$ cat config.mk
export PLATFORM = ihp-sg13g2
export DESIGN_NAME = fetch_unit
export DESIGN_NICKNAME = d
export VERILOG_FILES = /design/src/rtl/kgp_risc_pkg.sv /design/src/rtl/fetch_perf_ctr.sv /design/src/rtl/fetch_unit.sv
export SDC_FILE = /design/constraint.sdc
export NUM_CORES = 1
export LEC_CHECK = 0
export BUFFER_PORTS_ARGS = -buffer_cell sg13g2_buf_2
export CORE_MARGIN = 30
export CORE_UTILIZATION = 42
export CTS_BUF_LIST = sg13g2_buf_4 sg13g2_buf_8
export DETAILED_ROUTE_END_ITERATION = 8
export HOLD_SLACK_MARGIN = 0.12
export PLACE_DENSITY = 0.8
export SYNTH_ARGS = -nofsm -noshare
export SYNTH_HDL_FRONTEND = slang
export SYNTH_SLANG_ARGS = --single-unit
$ cat constraint.sdc
create_clock -name clk -period 1.2 [get_ports clk]
set_clock_uncertainty 0.15 [all_clocks]
set_input_delay 0.12 -clock clk [delete_from_list [all_inputs] [get_ports clk]]
set_output_delay 0.12 -clock clk [all_outputs]
set_load 0.005 [all_outputs]
$ cat src/rtl/kgp_risc_pkg.sv
// Shared constants and types for the kgp_risc core: PC/instruction widths,
// opcode field position, HALT encoding and the fetch state enum.
package kgp_risc_pkg;
    localparam int PC_W    = 10;
    localparam int INSTR_W = 32;
    localparam int OPC_HI  = 31;
    localparam int OPC_LO  = 29;
    localparam logic [2:0] HALT_OPCODE = 3'b111;

    typedef enum logic [1:0] {BOOT, RUN, HALT} fetch_state_t;
endpackage

$ cat src/rtl/fetch_perf_ctr.sv
// Saturating 16-bit event counter; counts edges where inc is high, sticks at 16'hFFFF.
// Only instantiated by fetch_unit when FETCH_PERF_CNT_EN is defined.
module fetch_perf_ctr (
    input  logic        clk,
    input  logic        rst,
    input  logic        inc,
    output logic [15:0] count
);
    always_ff @(posedge clk or negedge rst) begin
        if (!rst) begin
            count <= '0;
        end else if (inc && (count != 16'hFFFF)) begin
            count <= count + 16'd1;
        end
    end
endmodule

$ cat src/rtl/fetch_unit.sv
// Instruction fetch: owns the PC, drives sync imem, squashes on redirect, stops on HALT.
// Optional macro FETCH_PERF_CNT_EN adds perf_fetched / perf_squashed counters.
module fetch_unit
    import kgp_risc_pkg::*;
#(
    parameter logic [PC_W-1:0] RESET_PC = '0
) (
    input  logic               clk,
    input  logic               rst,
    input  logic               stall,
    input  logic               PCSrc,
    input  logic [PC_W-1:0]    exNPC,
    output logic [PC_W-1:0]    imem_addr,
    input  logic [INSTR_W-1:0] imem_rdata,
    output logic [INSTR_W-1:0] instr,
    output logic [PC_W-1:0]    if_pc,
    output logic               if_valid,
`ifdef FETCH_PERF_CNT_EN
    output logic [15:0]        perf_fetched,
    output logic [15:0]        perf_squashed,
`endif
    output logic               halted
);
    fetch_state_t    state_q, state_d;
    logic [PC_W-1:0] pc_q, pc_d;
    logic [PC_W-1:0] req_pc_q, req_pc_d;
    logic            req_v_q, req_v_d;
    logic            advance;
    logic            halt_hit;
    logic            redirect;

    assign advance   = !stall && (state_q != HALT);
    // While stalled the memory re-reads the held address so instr stays stable.
    assign imem_addr = advance ? pc_q : req_pc_q;
    assign instr     = imem_rdata;
    assign if_pc     = req_pc_q;
    assign if_valid  = req_v_q;
    assign halted    = (state_q == HALT);

    assign redirect  = (state_q == RUN) && PCSrc;
    assign halt_hit  = req_v_q && (imem_rdata[OPC_HI:OPC_LO] == HALT_OPCODE)
                       && !stall && !PCSrc;

    always_comb begin
        state_d  = state_q;
        pc_d     = pc_q;
        req_pc_d = req_pc_q;
        req_v_d  = req_v_q;
        unique case (state_q)
            BOOT: begin
                if (!stall) begin
                    req_pc_d = RESET_PC;
                    req_v_d  = 1'b1;
                    pc_d     = RESET_PC + PC_W'(1);
                    state_d  = RUN;
                end
            end
            RUN: begin
                // Redirect beats both HALT and stall; the in-flight word is wrong-path.
                if (PCSrc) begin
                    pc_d    = exNPC;
                    req_v_d = 1'b0;
                end else if (halt_hit) begin
                    state_d = HALT;
                    req_v_d = 1'b0;
                end else if (!stall) begin
                    req_pc_d = pc_q;
                    req_v_d  = 1'b1;
                    pc_d     = pc_q + PC_W'(1);
                end
            end
            HALT: begin
                state_d = HALT;
            end
            default: begin
                state_d = BOOT;
            end
        endcase
    end

    always_ff @(posedge clk or negedge rst) begin
        if (!rst) begin
            state_q  <= BOOT;
            pc_q     <= RESET_PC;
            req_pc_q <= RESET_PC;
            req_v_q  <= 1'b0;
        end else begin
            state_q  <= state_d;
            pc_q     <= pc_d;
            req_pc_q <= req_pc_d;
            req_v_q  <= req_v_d;
        end
    end

`ifdef FETCH_PERF_CNT_EN
    fetch_perf_ctr u_fetched (
        .clk   (clk),
        .rst   (rst),
        .inc   (req_v_q && !stall),
        .count (perf_fetched)
    );

    fetch_perf_ctr u_squashed (
        .clk   (clk),
        .rst   (rst),
        .inc   (redirect),
        .count (perf_squashed)
    );
`else
    logic unused_redirect;
    assign unused_redirect = redirect;
`endif
endmodule
==> results.yml, run 1 <==
layout:
  area_growth_pct: 43.02
  multi_input_area_um2: 1178
  drive_above_1_share_pct: 25.47
  final_nets: 314
  regArea_um2: 1130
  n_fill_cell: 303
  antenna_cells: 0
outcome:
  outcome: "complete, no violations"
placement:
  pre_cts_slack_ns: 0.003824
  port_buffers: 41
  gp_congestion: 0.5501
  hpwlAfterDp_mm: 5.010
yosys:
  synthMuxAreaShare_pct: 6.942
  synth_comb_area_leader: "simple AND/OR/NAND/NOR gates"
  synth-seq-cells: 23
  synth-simple-area-share_pct: 22.41
  syn_area_um2: 2640
  netlist_instances: 185
  synth_compound_area_share_pct: 14.56
  syn_nets: 231
  synth_cell_types: 28
  ys_seq_area_share_pct: 42.69
  synth_warnings: 1
  synth-xor-area-share_pct: 0
  syn-mean-instance-area_um2: 14.27
route:
  first_iter_violations: 79
  dr.pass1.iters: 6
  vias: 1496
  drc_errors: 0
  wl_mm: 8.135
  wl_per_cell_um: 30.47
  ant_nets: 0
  routed_via_density: 5.603
sta:
  setup_viol: 0
  maxSlewViolCount: 0
  finalCritPeriodShare_pct: 98.24
  min_period_ns: 1.179
  drv_fanout: 0
  tns_ns: 0
  rsz0062_at_grt: "true"
  relSlewSlack_pct: 90.11
  worst_pin_slew_ns: 0.2481
  timing.fmax_mhz: 848.3
  fin_ws_ns: 0.02114
  final_hold_viol_count: 0
floorplanning:
  chipWidth_um: 139.3
  start_util_pct: 44.36
  tap_cells: 0
  fp.dieH_um: 139.3
  pin_count: 100
  num_rows: 20
  core_um2: 5951
  dieArea_um2: 19400
worst_setup_path:
  crit_cells: 5
  r2r-end: "pc_q[6]$_DFFE_PN0P_"
  critical_path_required_ns: 1.11
  path_cells: "and4_2 > nand3_1 > nor4_1 > a21oi_1 > o21ai_1"
  start_kind: "register"
  r2r_setup_slack_ns: 0.02
  cp-end-kind: "register"
  reg2reg_from: "pc_q[3]$_DFFE_PN0P_"
  cp-startpoint: "pc_q[3]$_DFFE_PN0P_"
  critPathCapture: "pc_q[6]$_DFFE_PN0P_"
  cp_slowest_stage_delay_ns: 0.23
  r2r_cells: 5
  path_class: "reg -> reg"
  crit_arrival_ns: 1.09
  cp_num_buf_inv: 0
  path_delay_family: "simple AND/OR/NAND/NOR gates"
  crit_fanout: 6
  cp_slowest_cell: "and4_2"
global_routing:
  grt_usage_pct: 5.385
  grt_max_degree: 9
  grt_pass1_wl_mm: 11.33
  grt_overflow: 0
  grt_pass1_vias: 1562
  antenna_found_initial: 0
cts:
  cts_buffers: 5
  clk_pin_slew_ns: 0.05
  clock_latency_ns: 0.19
  cts_num_sinks: 23
  cts_tree: "done"
  htreeDepth: 2
  cts_root_buffer: "buf_4"
  cts_buffer_depth: 2
worst_hold_path:
  hold_class: "in -> reg"
power:
  max-vdd-ir-drop_mv: 3.196
  power_density_nw_per_um2: 567.8
  p_leak_nw: 168.3
run:
  maxCapViolations: 0
cells in the mapped netlist:
cell type | n | share of area (%)
buf_1 | 33 | 9.1
nand2_1 | 30 | 8.2
dfrbpq_1 | 23 | 43
o21ai_1 | 23 | 7.9
nor2_1 | 12 | 3.3
mux2_1 | 9 | 6.2
a22oi_1 | 8 | 3.3
a21oi_1 | 7 | 2.4
nor2b_1 | 6 | 2.1
buf_2 | 4 | 1.4
nand2b_1 | 4 | 1.4
inv_1 | 3 | 0.62
nand3_1 | 3 | 1.0
a21o_1 | 2 | 0.96
and2_1 | 2 | 0.69
and4_1 | 2 | 1.1
buf_8 | 2 | 1.8
nand3b_1 | 2 | 0.96
and4_2 | 1 | 0.62
buf_4 | 1 | 0.55
mux2_2 | 1 | 0.76
nand2_2 | 1 | 0.41
nand4_1 | 1 | 0.41
nor2b_2 | 1 | 0.48
nor3_1 | 1 | 0.34
nor3_2 | 1 | 0.62
nor4_1 | 1 | 0.41
or2_1 | 1 | 0.34
worst min-delay path, stage by stage:
cell     delay (ns)
buf_2          0.10
nor2_1         0.09
nor2_1         0.06
a21oi_1        0.03
cell usage in the layout (no fill, tap or decap):
master	count
or2_1	1
buf_4	7
nand4_1	1
nand2_1	29
nor2b_2	2
and4_1	1
nor2_2	1
dfrbpq_1	21
o21ai_1	23
mux2_1	9
dfrbpq_2	2
nor2_1	11
nor3_1	1
a21oi_1	7
buf_8	2
a22oi_1	8
mux2_2	1
nand2b_2	1
buf_1	21
nor4_1	1
nand2_2	2
nor3_2	1
a21o_1	2
nand2b_1	3
and2_1	2
and4_2	2
inv_1	4
nor2b_1	5
nand3_1	3
dlygate4sd3_1	44
nand3b_1	2
buf_2	47
power by group:
part / internal (mW) / switching, mW / total (mW)
Clock: 0.156 / 0.167 / 0.323
Combinational: 0.308 / 0.236 / 0.545
Sequential: 1.20 / 0.0737 / 1.28
Total: 1.67 / 0.477 / 2.14
area by class of cell:
| class | instances | share of cell area, % |
|---|---|---|
| clock buffer | 5 | 1.922 |
| clock inverter | 1 | 0.1442 |
| inverter | 3 | 0.4325 |
| multi-input combinational | 119 | 31.19 |
| sequential | 23 | 29.94 |
| timing repair buffer | 116 | 36.38 |
state kept, by name, summed over array words and instances (netlist names):
signal	count
state_q	2
pc_q	10
if_valid	1
if_pc	10
cells by family (layout without fill, tap and decap cells):
| group | Yosys count | in the layout |
|---|---|---|
| buffers and inverters | 43 | 125 |
| flip-flops | 23 | 23 |
| AND/OR/NAND/NOR | 69 | 69 |
| AO/OA/AOI/OAI | 40 | 40 |
| multiplexers | 10 | 10 |
worst min-delay path by stage:
stage,start,to,cells after the start
2_1_floorplan,rst,if_pc[0]$_DFFE_PN0P_,0
3_3_place_gp,imem_rdata[10],instr[10],0
3_5_place_dp,imem_rdata[10],instr[10],0
4_1_cts,stall,state_q[0]$_DFFE_PN0P_,3
5_1_grt,stall,if_valid$_DFFE_PN0P_,4
6_report,stall,if_valid$_DFFE_PN0P_,4
through the flow:
| stage | util, % | cell area (µm²) | std cells | hold slack (ns) | power (mW) |
|---|---|---|---|---|---|
| finish | 63.45 | 3776 | 267 | 0.09418 | 2.144 |
| CTS | 61.95 | 3687 | 260 | 0.04540 | 2.147 |
| detailed placement | 48.11 | 2863 | 207 | 0.09002 | 1.724 |
| floorplan | - | 2640 | 185 | 0.06701 | 1.516 |
| global placement | 48.11 | 2863 | 207 | 0.09002 | 1.712 |
| global route | 63.45 | 3776 | 267 | 0.09968 | 2.248 |
layer usage:
metal   wire length (µm)  GRT usage, %
Metal3              4173         10.05
Metal4               165             0
Metal5                 0             0
Metal2              3796         11.62
timing repair:
item,in CTS,in global routing
hold buffers,43,1
pin swaps,1,3
setup buffers,4,6
endpoints found under the hold margin,46,2
endpoints found under the setup margin,14,30
gates resized for setup,4,9
Power figures use the tool's default switching activity.
==> run 2, diff against run 1 <==
--- a/config.mk
+++ b/config.mk
@@ -7,11 +7,11 @@
 export LEC_CHECK = 0
 export BUFFER_PORTS_ARGS = -buffer_cell sg13g2_buf_2
 export CORE_MARGIN = 30
-export CORE_UTILIZATION = 42
+export CORE_UTILIZATION = 50
 export CTS_BUF_LIST = sg13g2_buf_4 sg13g2_buf_8
 export DETAILED_ROUTE_END_ITERATION = 8
 export HOLD_SLACK_MARGIN = 0.12
-export PLACE_DENSITY = 0.8
+export PLACE_DENSITY = 0.89
 export SYNTH_ARGS = -nofsm -noshare
 export SYNTH_HDL_FRONTEND = slang
 export SYNTH_SLANG_ARGS = --single-unit
==> constraint.sdc (replaced) <==
create_clock -name clk -period 1.5 [get_ports clk]
set_clock_uncertainty 0.15 [all_clocks]
set_input_delay 0.15 -clock clk [delete_from_list [all_inputs] [get_ports clk]]
set_output_delay 0.15 -clock clk [all_outputs]
set_load 0.005 [all_outputs]
==> results.yml, run 2 (synthesized netlist as in run 1, its figures left out) <==
outcome:
  outcome: "complete, no violations"
layout:
  final_common_cell: "buf_2"
  layout.cells.non_filler: 221
  area_growth_pct: 18.21
  fin_util_pct: 60.35
  final_nets: 268
  layout_common_cells: "42 x buf_2, 30 x nand2_1, 23 x o21ai_1, 23 x dfrbpq_1, 16 x dlygate4sd3_1"
  antenna_cells: 0
  drive_above_1_share_pct: 24.43
placement:
  gp_congestion: 0.5080
  dp_cells: 199
  hpwlAfterDp_mm: 4.399
  pre_cts_slack_ns: 0.1962
  port_buffers: 41
power:
  p_switching_mw: 0.3629
  p_leak_nw: 150.5
  p_int_mw: 1.275
  pwr-share-clk_pct: 15.4
  swShare_pct: 22.15
  p_total_mw: 1.638
  max-vdd-ir-drop_mv: 2.064
  p_comb_share_pct: 21.4
  power_frac_seq_pct: 63.2
  power_density_nw_per_um2: 524.9
floorplanning:
  core_um2: 5171
  pin_count: 100
  start_util_pct: 51.05
  dieArea_um2: 17600
  num_rows: 19
  fp.dieH_um: 132.7
  tap_cells: 0
  chipWidth_um: 132.7
global_routing:
  grt_max_degree: 9
  antenna_found_initial: 0
  grt_pass1_wl_mm: 9.057
  grt_usage_pct: 4.607
  grt_pass1_vias: 1364
  grt_overflow: 0
worst_setup_path:
  path_class: "in -> reg"
  crit_fanout: 8
  crit_arrival_ns: 1.31
  critical_path_required_ns: 1.41
  start_kind: "primary input"
  cp-end-kind: "register"
route:
  drc_errors: 0
  ant_nets: 0
  vias: 1360
  first_iter_violations: 80
  dr.pass1.iters: 4
  routed_via_density: 6.154
  wl_per_cell_um: 26.21
  wl_mm: 5.792
cts:
  clk_pin_slew_ns: 0.04
  htreeDepth: 2
  cts_buffer_depth: 2
  clock_latency_ns: 0.19
  cts_buffers: 5
  cts_root_buffer: "buf_4"
  cts_tree: "done"
  cts_num_sinks: 23
sta:
  rsz0062_at_grt: "false"
  relSlewSlack_pct: 91.22
  setup_viol: 0
  tns_ns: 0
  drv_fanout: 0
  fin_ws_ns: 0.1003
  finalCritPeriodShare_pct: 93.32
  final_hold_viol_count: 0
  maxSlewViolCount: 0
  timing.fmax_mhz: 714.4
  worst_pin_slew_ns: 0.2201
  min_period_ns: 1.400
run:
  maxCapViolations: 0
worst_hold_path:
  hold_class: "in -> out"
run 2: changes by cell type in the layout (fill, tap and decap cells not counted), moves of 2 or more:
cell	change
buf_1	-10
buf_2	-5
buf_8	-2
dfrbpq_1	+2
dfrbpq_2	-2
dlygate4sd3_1	-28
run 2: per-stage QoR:
step	cell area (µm²)	hold slack, ns
6_report	3121	0.1500
5_1_grt	3121	0.1500
4_1_cts	3112	0.1500
3_5_place_dp	2772	0.1387
3_3_place_gp	2772	0.1349
2_1_floorplan	2640	0.09701
run 2: worst max-delay path, stage by stage:
cell	delay, ns
buf_2	0.08
dlygate4sd3_1	0.43
nor2_1	0.13
nand2_1	0.23
buf_2	0.18
o21ai_1	0.11
run 2: path summary, 6_finish.rpt:
check,from,to,slack (ns),cells past startpoint
hold reg to reg,if_pc[4]$_DFFE_PN0P_,if_pc[4]$_DFFE_PN0P_,0.15,2
setup reg to reg,state_q[0]$_DFFE_PN0P_,pc_q[4]$_DFFE_PN0P_,0.15,7
min in group asynchronous,rst,pc_q[0]$_DFFE_PN0P_,0.38,2
hold / removal,imem_rdata[17],instr[17],0.15,0
setup / recovery,stall,if_pc[2]$_DFFE_PN0P_,0.10,6
max in group asynchronous,rst,state_q[0]$_DFFE_PN0P_,0.53,3
run 2: cell type report:
| cell class | instances | area, µm² |
|---|---|---|
| clock inverter | 1 | 5.443 |
| inverter | 3 | 16.33 |
| fill | 271 | 2050 |
| sequential | 23 | 1127 |
| timing repair buffer | 70 | 736.6 |
| clock buffer | 5 | 72.58 |
| multi-input combinational | 119 | 1163 |
run 2: power groups by stage:
| stage | sequential [mW] | clock (mW) | combinational (mW) |
|---|---|---|---|
| CTS | 1.03 | 0.259 | 0.351 |
| global placement | 1.04 | 0 | 0.316 |
| finish | 1.04 | 0.252 | 0.351 |
| global route | 1.05 | 0.285 | 0.389 |
| detailed placement | 1.04 | 0 | 0.323 |
| floorplan | 1.03 | 0 | 0.186 |
run 2: per-layer routing:
| metal | part of all wire (%) | GRT usage [%] | vias up | wire [µm] |
|---|---|---|---|---|
| Metal4 | 2.2 | 0.07815 | 2 | 127 |
| Metal5 | 0.10 | 0 | - | 6 |
| Metal1 | - | - | 689 | - |
| Metal2 | 57 | 12.58 | 620 | 3299 |
| Metal3 | 41 | 6.496 | 49 | 2359 |
run 2: what timing repair did:
| item | in CTS | in global routing |
|---|---|---|
| hold buffers | 16 | 0 |
| endpoints found under the hold margin | 15 | 0 |
| setup buffers | 0 | 0 |
| resized for setup | 0 | 2 |
| endpoints found under the setup margin | 0 | 8 |
==> run 3, diff against run 2 <==
--- a/config.mk
+++ b/config.mk
@@ -5,6 +5,7 @@
 export SDC_FILE = /design/constraint.sdc
 export NUM_CORES = 1
 export LEC_CHECK = 0
+export ABC_AREA = 1
 export BUFFER_PORTS_ARGS = -buffer_cell sg13g2_buf_2
 export CORE_MARGIN = 30
 export CORE_UTILIZATION = 50
@@ -14,4 +15,5 @@
 export PLACE_DENSITY = 0.89
 export SYNTH_ARGS = -nofsm -noshare
 export SYNTH_HDL_FRONTEND = slang
+export SYNTH_HIERARCHICAL = 1
 export SYNTH_SLANG_ARGS = --single-unit
==> results.yml, run 3 <==
outcome:
  outcome: "complete, no violations"
layout:
  n_fill_cell: 293
  multi_input_area_um2: 1076
  final_nets: 295
  final_common_cell: "nand2_1"
  regArea_um2: 1127
  antenna_cells: 0
  layout_common_cells: "47 x nand2_1, 42 x buf_2, 26 x o21ai_1"
  area_growth_pct: 20.89
  drive_above_1_share_pct: 23.79
yosys:
  synth_area_leaders: "dfrbpq_1 43%, nand2_1 13%, buf_1 9.7%"
  yosysTopAreaCell: "dfrbpq_1"
  syn-mean-instance-area_um2: 12.57
  yosys-top-cells-count: "48 x nand2_1, 35 x buf_1, 26 x o21ai_1"
  syn_area_um2: 2615
  syn_nets: 254
  ys_seq_area_share_pct: 43.10
  synth-main-ff-cell: "dfrbpq_1"
  synth_top_area_share_pct: 43.10
  synth_cell_types: 22
  synth_warnings: 3
  synth-seq-cells: 23
  yosys.cell_count.top_type: "nand2_1"
  netlist_instances: 208
sta:
  worst_pin_slew_ns: 0.2313
  drv_fanout: 0
  final_hold_viol_count: 0
  relSlewSlack_pct: 90.78
  maxSlewViolCount: 0
  min_period_ns: 1.396
  finalCritPeriodShare_pct: 93.04
  rsz0062_at_grt: "false"
  setup_viol: 0
  tns_ns: 0
  timing.fmax_mhz: 716.5
power:
  power_density_nw_per_um2: 738.2
  swShare_pct: 29.29
  p_total_mw: 2.333
  p_switching_mw: 0.6833
  p_int_mw: 1.650
  p_leak_nw: 143.8
  max-vdd-ir-drop_mv: 4.929
  pwr-share-clk_pct: 11.2
  p_comb_share_pct: 32.8
  power_frac_seq_pct: 56.0
global_routing:
  busiest_layer: "Metal2"
  grt_max_degree: 9
  grt_use_metal4_pct: 0.2616
  grt_pass1_vias: 1414
  metal3_usage_pct: 8.032
  grt_overflow: 0
  grt_usage_pct: 4.791
  grt_pass1_wl_mm: 9.266
  gr-usage-metal2_pct: 11.25
  antenna_found_initial: 0
route:
  first_iter_violations: 57
  metal4_length_um: 265
  wl_metal3_mm: 2.835
  drt-metal2-wl_mm: 3.116
  drc_errors: 0
  wl_mm: 6.218
  wl_per_cell_um: 25.07
  routed_via_density: 5.681
  dr.pass1.iters: 6
  ant_nets: 0
  vias: 1409
cts:
  cts_buffers: 5
  cts_tree: "done"
  clk_pin_slew_ns: 0.04
  cts_buffer_depth: 2
  clock_latency_ns: 0.19
  cts_root_buffer: "buf_4"
  cts_num_sinks: 23
  cts_setup_buffers: 0
  htreeDepth: 2
floorplanning:
  start_util_pct: 50.56
  fp.dieH_um: 132.3
  num_rows: 19
  dieArea_um2: 17510
  tap_cells: 0
  pin_count: 100
  core_um2: 5171
  chipWidth_um: 132.3
worst_setup_path:
  cp-startpoint: "stall"
  crit_arrival_ns: 1.30
  crit_fanout: 8
  critical_path_required_ns: 1.41
  path_class: "in -> reg"
  cp-end-kind: "register"
  start_kind: "primary input"
  reg2reg_from: "if_valid$_DFFE_PN0P_"
placement:
  hpwlAfterDp_mm: 4.855
  port_buffers: 41
  gp_congestion: 0.5240
run:
  maxCapViolations: 0
worst_hold_path:
  hold_class: "in -> reg"
  hp-start: "PCSrc"
## run 3: changes by cell type after synthesis, moves of 5 or more
cell and change:
inv_1 +16, nand2_1 +18, a22oi_1 -5, nand3_1 +7, a21oi_1 +5, nor2b_1 -5, mux2_1 -9
## run 3: repair_timing
item                                   CTS  global route
setup endpoints to repair                0             8
gates resized for setup                  0             3
hold buffers                            16             0
endpoints found under the hold margin   16             0
## run 3: logic make-up after synthesis
| logic type | Yosys count | share of synthesized area (%) |
|---|---|---|
| compound gates | 43 | 15.40 |
| buf+inv | 60 | 15.89 |
| simple gates | 81 | 25.05 |
| flops | 23 | 43.10 |
| xor+xnor | 1 | 0.5552 |
## run 3: stage by stage
step	worst slack (ns)	hold slack (ns)	utilization, %	std cells	cell area [µm²]
detailed placement	0.1636	0.1414	54.35	226	2811
global route	0.03966	0.1500	61.12	248	3161
finish	0.1043	0.1482	61.12	248	3161
CTS	0.05152	0.1386	60.91	248	3150
global placement	0.2400	0.1309	54.35	226	2811
floorplan	0.3651	0.09701	-	208	2615
## run 3: worst paths after layout
path | to | slack, ns | cells past startpoint
worst max-delay path | pc_q[3]$_DFFE_PN0P_ | 0.10 | 9
worst min-delay path | pc_q[0]$_DFFE_PN0P_ | 0.15 | 5
worst max register to register | pc_q[3]$_DFFE_PN0P_ | 0.14 | 8
worst min register to register | if_pc[6]$_DFFE_PN0P_ | 0.15 | 2
max in group asynchronous | if_pc[1]$_DFFE_PN0P_ | 0.50 | 3
min in group asynchronous | pc_q[7]$_DFFE_PN0P_ | 0.39 | 2
## run 3: cell type report
type | count | area share [%]
Timing Repair Buffer | 72 | 23.77
Sequential cell | 23 | 35.65
Clock inverter | 1 | 0.1722
Clock buffer | 5 | 2.296
Multi-Input combinational cell | 125 | 34.04
Inverter | 22 | 4.076
## run 3: critical path, cell delays in order
cell and delay (ns):
buf_2 0.07, dlygate4sd3_1 0.37, nor2_1 0.10, inv_1 0.09
nand2_1 0.06, nand2_2 0.11, buf_1 0.17, a21o_1 0.14
o21ai_1 0.04
## run 3: power by group through the flow
stage | clock, mW | sequential, mW | combinational, mW
detailed placement | 0 | 1.32 | 0.735
global route | 0.283 | 1.33 | 0.861
global placement | 0 | 1.31 | 0.715
finish | 0.261 | 1.31 | 0.766
floorplan | 0 | 1.29 | 0.428
CTS | 0.266 | 1.31 | 0.772
## run 3: layer usage
layer	part of all wire (%)	vias up
Metal4	4.3	0
Metal5	0	-
Metal3	46	55
Metal2	50	624
Metal1	-	730
